### src/rtl/park_gate_ctrl.sv
// Parking lot entry/exit barrier controller with saturating occupancy count.
// Optional statistics counters are enabled by defining PARK_GATE_STATS_EN.
module park_gate_ctrl #(
  parameter int CAPACITY     = 12,
  parameter int CNT_W        = 4,
  parameter int GATE_TIMEOUT = 16
) (
  input  logic             clk,
  input  logic             rst,
  input  logic             entry_req,
  input  logic             entry_pass,
  input  logic             exit_req,
  input  logic             exit_pass,
`ifdef PARK_GATE_STATS_EN
  output logic [15:0]      total_entries,
  output logic [15:0]      total_denied,
`endif
  output logic [CNT_W-1:0] count,
  output logic             entry_open,
  output logic             exit_open,
  output logic             entry_denied,
  output logic             gate_timeout,
  output logic             exit_err
);

  localparam int TW = (GATE_TIMEOUT > 2) ? $clog2(GATE_TIMEOUT) : 1;
  localparam logic [TW-1:0] LAST = TW'(GATE_TIMEOUT - 1);
  localparam logic [CNT_W-1:0] CAP = CNT_W'(CAPACITY);

  typedef enum logic [1:0] {IDLE, OPEN, CLOSE} gate_t;

  gate_t en_state, en_next;
  gate_t ex_state, ex_next;
  logic [TW-1:0] en_timer, ex_timer;
  logic en_req_q, en_pass_q, ex_req_q, ex_pass_q;

  logic en_req_rise, en_pass_rise, ex_req_rise, ex_pass_rise;
  logic en_pass_ev, ex_pass_ev, en_to, ex_to, en_deny;

  assign en_req_rise  = entry_req & ~en_req_q;
  assign en_pass_rise = entry_pass & ~en_pass_q;
  assign ex_req_rise  = exit_req & ~ex_req_q;
  assign ex_pass_rise = exit_pass & ~ex_pass_q;

  assign en_pass_ev = (en_state == OPEN) & en_pass_rise;
  assign ex_pass_ev = (ex_state == OPEN) & ex_pass_rise;
  assign en_to = (en_state == OPEN) & ~en_pass_rise & (en_timer == LAST);
  assign ex_to = (ex_state == OPEN) & ~ex_pass_rise & (ex_timer == LAST);
  assign en_deny = (en_state == IDLE) & en_req_rise & (count >= CAP);

  // Sensor history for rise detection
  always_ff @(posedge clk) begin
    if (rst) begin
      en_req_q  <= 1'b0;
      en_pass_q <= 1'b0;
      ex_req_q  <= 1'b0;
      ex_pass_q <= 1'b0;
    end else begin
      en_req_q  <= entry_req;
      en_pass_q <= entry_pass;
      ex_req_q  <= exit_req;
      ex_pass_q <= exit_pass;
    end
  end

  // State registers and open-time timers; timer restarts on each OPEN entry
  always_ff @(posedge clk) begin
    if (rst) begin
      en_state <= IDLE;
      ex_state <= IDLE;
      en_timer <= '0;
      ex_timer <= '0;
    end else begin
      en_state <= en_next;
      ex_state <= ex_next;
      if (en_next == OPEN && en_state != OPEN) en_timer <= '0;
      else if (en_state == OPEN)               en_timer <= en_timer + 1'b1;
      if (ex_next == OPEN && ex_state != OPEN) ex_timer <= '0;
      else if (ex_state == OPEN)               ex_timer <= ex_timer + 1'b1;
    end
  end

  // Next-state logic for both barriers; pass beats timeout on the same edge
  always_comb begin
    en_next = en_state;
    unique case (en_state)
      IDLE:    if (en_req_rise && count < CAP) en_next = OPEN;
      OPEN:    if (en_pass_rise)      en_next = CLOSE;
               else if (en_to)        en_next = IDLE;
      CLOSE:   en_next = IDLE;
      default: en_next = IDLE;
    endcase
    ex_next = ex_state;
    unique case (ex_state)
      IDLE:    if (ex_req_rise)  ex_next = OPEN;
      OPEN:    if (ex_pass_rise) ex_next = CLOSE;
               else if (ex_to)   ex_next = IDLE;
      CLOSE:   ex_next = IDLE;
      default: ex_next = IDLE;
    endcase
  end

  // Barrier outputs decoded from the state registers
  always_comb begin
    entry_open = (en_state == OPEN);
    exit_open  = (ex_state == OPEN);
  end

  // Occupancy counter and event pulses
  always_ff @(posedge clk) begin
    if (rst) begin
      count        <= '0;
      entry_denied <= 1'b0;
      gate_timeout <= 1'b0;
      exit_err     <= 1'b0;
    end else begin
      entry_denied <= en_deny;
      gate_timeout <= en_to | ex_to;
      exit_err     <= 1'b0;
      if (en_pass_ev && !ex_pass_ev) begin
        if (count < CAP) count <= count + 1'b1;
      end else if (ex_pass_ev && !en_pass_ev) begin
        if (count != '0) count <= count - 1'b1;
        else             exit_err <= 1'b1;
      end
    end
  end

`ifdef PARK_GATE_STATS_EN
  // Wrapping statistics counters
  always_ff @(posedge clk) begin
    if (rst) begin
      total_entries <= '0;
      total_denied  <= '0;
    end else begin
      if (en_pass_ev) total_entries <= total_entries + 16'd1;
      if (en_deny)    total_denied  <= total_denied + 16'd1;
    end
  end
`endif

endmodule

### config.mk
export PLATFORM = asap7
export DESIGN_NAME = park_gate_ctrl
export DESIGN_NICKNAME = d
export VERILOG_FILES = /design/src/rtl/park_gate_ctrl.sv
export SDC_FILE = /design/constraint.sdc
export NUM_CORES = 1
export LEC_CHECK = 0
export ABC_AREA = 1
export ABC_CLOCK_PERIOD_IN_PS = 462
export BUFFER_PORTS_ARGS = -buffer_cell BUFx2_ASAP7_75t_R
export CAP_MARGIN = 5
export CELL_PAD_IN_SITES_DETAIL_PLACEMENT = 1
export CELL_PAD_IN_SITES_GLOBAL_PLACEMENT = 1
export CORE_ASPECT_RATIO = 1.75
export CORE_MARGIN = 1
export CORE_UTILIZATION = 46
export CORNER = WC
export CTS_CLUSTER_DIAMETER = 50
export CTS_CLUSTER_SIZE = 28
export DETAILED_ROUTE_END_ITERATION = 16
export GPL_ROUTABILITY_DRIVEN = 0
export PLACE_DENSITY = 0.8
export SYNTH_ARGS = -nofsm -noshare
export SYNTH_HDL_FRONTEND = slang
export SYNTH_SLANG_ARGS = --single-unit
### constraint.sdc
# times in ps, capacitances in fF
create_clock -name clk -period 462 [get_ports clk]
set_input_delay 92.4 -clock clk [delete_from_list [all_inputs] [get_ports clk]]
set_output_delay 92.4 -clock clk [all_outputs]
set_load 10 [all_outputs]
After elaboration in Yosys (flattened, before gate mapping)
Index checks and enable logic that the tools add are counted.

Register bits: 23. Logic and storage cells: 76.

Add/subtract/negate cells: 4. $lt $le $gt $ge: 2. Equal/unequal tests: 9. Mux-type cells: 13. Bitwise operators: 20. Reduce and logical (&&, ||, !) cells: 16.

Operator list (count): 2-to-1 mux 4 bit (4); adder 4 x 1 -> 4 bit, second input constant (3); AND 1 bit (12); 2-to-1 mux 2 bit (6); == test 2 x 1 -> 1 bit, second input constant (4); == test 4 bit, second input constant (2); case mux 2 bit (2 select lines) (2); inverter 1 bit (7); logical AND 1 bit (5); greater-or-equal comparator 4 bit, second input constant (1); zero test 2 bit (2); < comparator 4 bit, second input constant (1); != test 2 x 1 -> 1 bit, second input constant (2); nonzero test 2 bit (2); nonzero test 4 bit (1); OR reduction 2 bit (2); subtractor 4 x 1 -> 4 bit, second input constant (1); AND reduction 3 bit (1); OR reduction 3 bit (1); zero test 1 bit (2); != test 2 bit, second input constant (1); 2-to-1 mux 1 bit (1); bitwise OR 1 bit (1).

Logic depth before layout (Yosys ltp)
Gate-level depths: netlist of the first run.

Depth after elaboration: 11. Mapped depth: 11.

Least setup slack after synthesis of the first run
OpenSTA, ideal clock, no wires.

Path kind: flip-flop to flip-flop. From: register ex_state[1]. To: register count[2]. Arrival time: 438.8 ps. Required time: 432.1 ps. Setup slack: -6.7 ps. Stages on the path, launching flop included: 12. Period minus slack after synthesis: 468.7 ps. Path through: DFFHQNx1 INVx3 NOR2x2 NAND2x2 NAND2x1 FAx1 INVx1 NAND3x1 NAND2x1 NAND2x2 OAI21x1 NOR2x2.

Longest elaborated chain between the ends: 6.

RTL lines: from (decl) (RTL line 33) `gate_t ex_state, ex_next;`; from (signal assigned) (RTL line 75) `ex_state <= ex_next;`; == test 2 x 1 -> 1 bit (*); net exit_open (RTL line 20) `output logic exit_open,`; AND 1 bit (*) (RTL line 46) `assign ex_pass_ev = (ex_state == OPEN) & ex_pass_rise;`; zero test 1 bit (RTL line 120) `if (en_pass_ev && !ex_pass_ev) begin`; logical AND 1 bit (RTL line 120); != test 2 bit (no line) or nonzero test 2 bit (tied branches); AND reduction 3 bit (no line); to (signal assigned) (RTL line 121) `if (count < CAP) count <= count + 1'b1;`; to (signal assigned) (RTL line 123) `if (count != '0) count <= count - 1'b1;`; to (decl) (RTL line 18) `output logic [CNT_W-1:0] count,`.

Mark *: on every way through the listed nets, which the timed path passes. The rest lies on a longest branch. A chain may end at the register's enable or synchronous reset.

Worst setup path in the final report of the first run
From: register ex_state[1]. To: register count[2].

Longest elaborated chain between the ends: 6.

RTL lines (RTL line): == test 2 x 1 -> 1 bit (*) (46); AND 1 bit (*) (46); zero test 1 bit (120); logical AND 1 bit (120); != test 2 bit (no line) or nonzero test 2 bit (tied branches); AND reduction 3 bit (no line).

Every way passes the cells marked *; elsewhere a longest branch is shown, timed or not.

==> results of run 1 <==
==> synthesized netlist by cell type <==
master and count:
NOR3x1 1, OR3x1 3, NOR2x1 11, DFFHQNx1 23
AND2x4 2, AOI21x1 4, AO221x1 1, NOR2x2 5
BUFx2 1, AND4x1 3, OAI21x1 4, OR4x1 2
NAND2x2 7, AND3x1 8, NAND3x2 2, INVx2 4
XOR2x2 1, NAND2x1 15, FAx1 1, AOI211x1 1
OA21x2 5, INVx1 20, INVx3 2, NAND3x1 2
AND2x2 7, AO21x1 1
==> worst max-delay path: stages (launching register included) <==
cell and delay (ps):
DFFHQNx1 108, INVx3 26, NOR2x2 27, NAND2x2 28
NAND2x1 20, FAx1 49, INVx1 32, NAND3x1 26
NAND2x1 24, NAND2x2 22, OAI21x1 23, NOR2x2 18
==> registers in the layout, indices dropped and copies added, names as in the netlist <==
register / cells
ex_req_q: 1
entry_denied: 1
ex_timer: 4
ex_pass_q: 1
ex_state: 2
gate_timeout: 1
en_state: 2
en_req_q: 1
count: 4
exit_err: 1
en_timer: 4
en_pass_q: 1
==> per-stage QoR <==
| step | setup TNS [ps] | total power (W) |
|---|---|---|
| 6_report | 0 | 0.000100 |
| 5_1_grt | 0 | 0.000103 |
| 4_1_cts | 0 | 0.000101 |
| 3_5_place_dp | 0 | 0.0000758 |
| 3_3_place_gp | 0 | 0.0000754 |
| 2_1_floorplan | -2.26 | 0.0000723 |
==> worst paths after layout <==
check | from | to
setup reg to reg | ex_state[1]$_SDFF_PP0_ | count[2]$_SDFFE_PP0P_
hold reg to reg | ex_timer[1]$_SDFFE_PP0P_ | ex_timer[1]$_SDFFE_PP0P_
hold / removal | exit_req | ex_req_q$_SDFF_PP0_
setup / recovery | ex_state[1]$_SDFF_PP0_ | count[2]$_SDFFE_PP0P_
==> power breakdown <==
part           switching (W)  internal, W
Sequential        0.00000214    0.0000485
Clock              0.0000143    0.0000124
Combinational      0.0000147   0.00000802
==> logic make-up after synthesis <==
family                     synth area share [%]
and+or+nand+nor                            42.1
adders and majority gates                  1.15
xor gates and xnor gates                  0.905
DFF                                        37.9
buffers and inverters                      7.49
AOI/OAI and AO/OA                          10.5
==> final cells by class <==
class | count | area [sq um]
fillers | 284 | 16.6
multi-input cells | 86 | 9.68
flip-flops and latches | 23 | 6.71
well taps | 60 | 1.75
inverters | 26 | 1.25
repair buffers | 16 | 1.17
clock buffers | 4 | 0.423
==> routing by layer <==
metal | GRT usage [%] | part of all wire [%]
M2 | 9.23 | 35
M3 | 12.7 | 55
M4 | 1.59 | 5.5
M5 | 2.37 | 4.4
M6 | 0 | 0
M7 | 0 | 0
==> impl_metrics.py, run 1 <==
metrics = {
    "synth": {
        "synth_top_area_share_pct": 37.9,
        "synth_area_sq_um": 17.7,
        "synth_warnings": 1,
        "synth.distinct_cells": 26,
        "synth_nets": 143,
        "ys_ff_latch": 23,
        "ys_seq_area_share_pct": 37.9,
        "syn_avg_cell_area_sq_um": 0.130,
        "syn_inst": 136,
        "synth_area_leader_cell": "DFFHQNx1",
        "ys_top_cells_by_area": "DFFHQNx1, NAND2x1, NAND2x2, NOR2x1, INVx1",
    },
    "place": {
        "dp_hpwl_um": 230,
        "dp_worst_setup_slack_ps": 41.4,
        "port_buffers": 14,
        "dp_cells": 211,
        "dpl-instance-area_sq_um": 20.6,
    },
    "clock_network": {
        "cts_sinks": 23,
        "htree_levels": 1,
        "postCtsHoldBufs": 0,
        "clkTransAtPathRegs_ps": 66,
        "cts.path.max_buffers": 2,
        "cts_buffers": 3,
        "cts_tree": "done",
        "ctsResizeCount": 0,
        "root_buffer": "BUFx2",
        "insertion_delay_ps": 74,
        "cts_setup_buffers": 0,
    },
    "timing": {
        "max_freq_mhz": 2340,
        "fin_hold_ws_ps": 39.4,
        "skew_ps": 9.09,
        "period_needed_ps": 427,
        "maxSlewHeadroom_pct": 70.2,
        "period_share_pct": 92.4,
        "hold_violations": 0,
        "rsz0062_at_grt": "no",
        "tightest_slew_ps": 95.4,
        "worst_slack_ps": 35.2,
        "setup_viol": 0,
        "maxSlewViolCount": 0,
    },
    "floorplan": {
        "placementRows": 30,
        "start_util_pct": 47.1,
        "dieArea_sq_um": 68.3,
        "core_area_sq_um": 37.6,
        "die_h_um": 10.2,
        "io_pins": 15,
        "chipWidth_um": 6.69,
    },
    "routing": {
        "wl_m4_um": 15,
        "drt-pass1-iter-count": 1,
        "final_antenna_net_count": 0,
        "viasPerCell": 5.27,
        "wl_m3_um": 150,
        "m2_length_um": 94,
        "wl_um": 272,
        "vias": 1134,
        "route.detailed.drc": 0,
        "drt_iter0_markers": 0,
        "wl_per_cell_um": 1.27,
    },
    "layout": {
        "most-common-layout-cells": "DFFHQNx1, INVx1, BUFx2",
        "area_growth_pct": 18.4,
        "n_antenna_cell": 0,
        "nets": 163,
        "fin_util_pct": 55.8,
        "drive_gt1_share_pct": 35.5,
        "fin_area_sq_um": 21.0,
        "mostFrequentLayoutCell": "DFFHQNx1",
        "final_cells": 215,
    },
    "worst_setup_path": {
        "cp-start-kind": "flop",
        "critPathMaxFanout": 5,
        "worst_setup_path_end_kind": "flop",
        "rrSetupSlack_ps": 35,
        "crit_required_ps": 514,
        "r2r_cells": 11,
        "worstPathArrival_ps": 479,
        "crit_type": "reg -> reg",
    },
    "grt": {
        "grt.overflow.total": 0,
        "grt_max_degree": 14,
        "grt_pass1_wl_um": 465,
        "grt.total_usage_pct": 5.40,
        "first_global_vias": 1216,
    },
    "worst_hold_path": {
        "min_path_type": "in -> reg",
        "hold_depth": 3,
    },
    "status": {
        "status": "finished, final reports clean",
    },
    "power": {
        "p_per_area_nw_per_um2": 4780,
        "leakagePower_nw": 238,
        "peakVddDrop_mv": 1.67,
    },
    "job": {
        "drv_cap": 0,
    },
}
(Power assumes the default switching activity.)
==> run 2, diff against run 1 <==
--- a/config.mk
+++ b/config.mk
@@ -18,8 +18,8 @@
 export CTS_CLUSTER_DIAMETER = 50
 export CTS_CLUSTER_SIZE = 28
 export DETAILED_ROUTE_END_ITERATION = 16
-export GPL_ROUTABILITY_DRIVEN = 0
 export PLACE_DENSITY = 0.8
+export RECOVER_POWER = 25
 export SYNTH_ARGS = -nofsm -noshare
 export SYNTH_HDL_FRONTEND = slang
 export SYNTH_SLANG_ARGS = --single-unit
==> constraint.sdc (replaced) <==
# times in ps, capacitances in fF
create_clock -name clk -period 462 [get_ports clk]
set_input_delay 92.4 -clock clk [delete_from_list [all_inputs] [get_ports clk]]
set_output_delay 92.4 -clock clk [all_outputs]
set_load 2 [all_outputs]
==> impl_metrics.py, run 2 (same netlist as run 1, synthesis figures left out) <==
metrics = {
    "layout": {
        "largestRegisters": "count: 4 flops, en_timer: 4 flops, ex_timer: 4 flops",
        "most-common-layout-cells": "DFFHQNx1, INVx1, BUFx2",
        "n_antenna_cell": 0,
        "area_growth_pct": 18.0,
        "mostFrequentLayoutCell": "DFFHQNx1",
        "nets": 163,
        "drive_gt1_share_pct": 34.2,
        "fin_util_pct": 55.6,
    },
    "worst_hold_path": {
        "hp-start": "exit_req",
        "min_path_type": "in -> reg",
        "worstHoldEndpoint": "ex_req_q$_SDFF_PP0_",
        "hold_depth": 3,
    },
    "timing": {
        "period_needed_ps": 428,
        "max_freq_mhz": 2340,
        "maxSlewViolCount": 0,
        "totalNegativeSetupSlack_ps": 0,
        "tightest_slew_ps": 131,
        "period_share_pct": 92.6,
        "rsz0062_at_grt": "no",
        "maxSlewHeadroom_pct": 59.1,
        "skew_ps": 7.43,
        "hold_violations": 0,
        "setup_viol": 0,
        "fin_hold_ws_ps": 39.1,
    },
    "floorplan": {
        "chipWidth_um": 6.69,
        "start_util_pct": 47.1,
        "die_h_um": 10.2,
        "dieArea_sq_um": 68.3,
        "io_pins": 15,
        "core_area_sq_um": 37.6,
        "placementRows": 30,
    },
    "place": {
        "dp_hpwl_um": 241,
        "gp_congestion": 0.508,
        "port_buffers": 14,
    },
    "power": {
        "leakagePower_nw": 237,
        "swShare_pct": 28.7,
        "p_switching_w": 0.0000279,
        "combPwrFrac_pct": 20.3,
        "peakVddDrop_mv": 1.70,
        "seqPwrFrac_pct": 52.3,
        "intPower_w": 0.0000690,
        "p_clk_share_pct": 27.4,
        "p_per_area_nw_per_um2": 4640,
    },
    "routing": {
        "wl_m3_um": 166,
        "wl_um": 285,
        "vias": 1065,
        "route.detailed.drc": 0,
        "wl_per_cell_um": 1.33,
        "wl_m4_um": 13,
        "final_antenna_net_count": 0,
        "m2_length_um": 93,
        "drt_iter0_markers": 14,
        "drt-pass1-iter-count": 2,
        "viasPerCell": 4.95,
    },
    "worst_setup_path": {
        "crit_required_ps": 513,
        "crit_type": "reg -> reg",
        "worstPathArrival_ps": 479,
        "worst_setup_path_end_kind": "flop",
        "cp-startpoint": "ex_state[1]$_SDFF_PP0_",
        "r2r_end": "count[2]$_SDFFE_PP0P_",
        "cp-start-kind": "flop",
        "rr_startpoint": "ex_state[1]$_SDFF_PP0_",
        "r2r_cells": 11,
        "critPathMaxFanout": 5,
        "rrSetupSlack_ps": 34,
    },
    "status": {
        "status": "finished, final reports clean",
    },
    "job": {
        "drv_cap": 0,
    },
    "clock_network": {
        "cts_tree": "done",
        "cts.path.max_buffers": 2,
        "cts_sinks": 23,
        "cts_setup_buffers": 0,
        "root_buffer": "BUFx2",
        "insertion_delay_ps": 72,
        "ctsResizeCount": 0,
        "clkTransAtPathRegs_ps": 64,
        "postCtsHoldBufs": 0,
        "cts_buffers": 3,
        "htree_levels": 1,
    },
    "grt": {
        "grt_max_degree": 14,
        "grt.total_usage_pct": 5.54,
        "grt_pass1_wl_um": 471,
        "first_global_vias": 1185,
        "grt.overflow.total": 0,
    },
}
## run 2: area by class of cell
class | count | area (sq um)
Multi-Input combinational cell | 86 | 9.62
Clock buffer | 4 | 0.423
Sequential cell | 23 | 6.71
Fill cell | 280 | 16.7
Inverter | 26 | 1.24
Timing Repair Buffer | 16 | 1.17
Tap cell | 60 | 1.75
## run 2: worst max-delay path by stage
stage                             to  cells after the start
2_1_floorplan  count[2]$_SDFFE_PP0P_                     11
6_report       count[2]$_SDFFE_PP0P_                     11
3_5_place_dp   count[2]$_SDFFE_PP0P_                     11
3_3_place_gp   count[2]$_SDFFE_PP0P_                     11
5_1_grt        count[2]$_SDFFE_PP0P_                     11
4_1_cts        count[2]$_SDFFE_PP0P_                     11
## run 2: metrics by stage
stage                     instance area, sq um  power (W)  cells  setup slack [ps]
after floorplan                           17.7  0.0000692    136              31.1
after global placement                    20.6  0.0000723    211              39.6
after detailed placement                  20.6  0.0000727    211              36.1
after CTS                                 21.0  0.0000975    215              33.3
after global routing                      20.9   0.000100    215              15.6
final                                     20.9  0.0000971    215              34.4
## run 2: power groups by stage
stage / logic, W / registers, W / clock network [W]
final: 0.0000197 / 0.0000507 / 0.0000266
after floorplan: 0.0000168 / 0.0000524 / 0
after global placement: 0.0000197 / 0.0000526 / 0
after detailed placement: 0.0000200 / 0.0000527 / 0
after global routing: 0.0000207 / 0.0000509 / 0.0000283
after CTS: 0.0000201 / 0.0000508 / 0.0000267
## run 2: metal layers
metal / GRT usage (%) / share of wire [%]
M2: 8.86 / 33
M3: 13.8 / 58
M4: 1.46 / 4.6
M5: 2.24 / 3.9
M6: 0 / 0
M7: 0 / 0
## run 2: worst max-delay path, cell delays in order, from the launching register on
cell	delay, ps
DFFHQNx1	109
INVx3	26
NOR2x2	27
NAND2x2	25
NAND2x1	20
FAx1	48
INVx1	29
NAND3x1	32
NAND2x1	23
NAND2x2	24
OAI21x1	23
NOR2x2	18
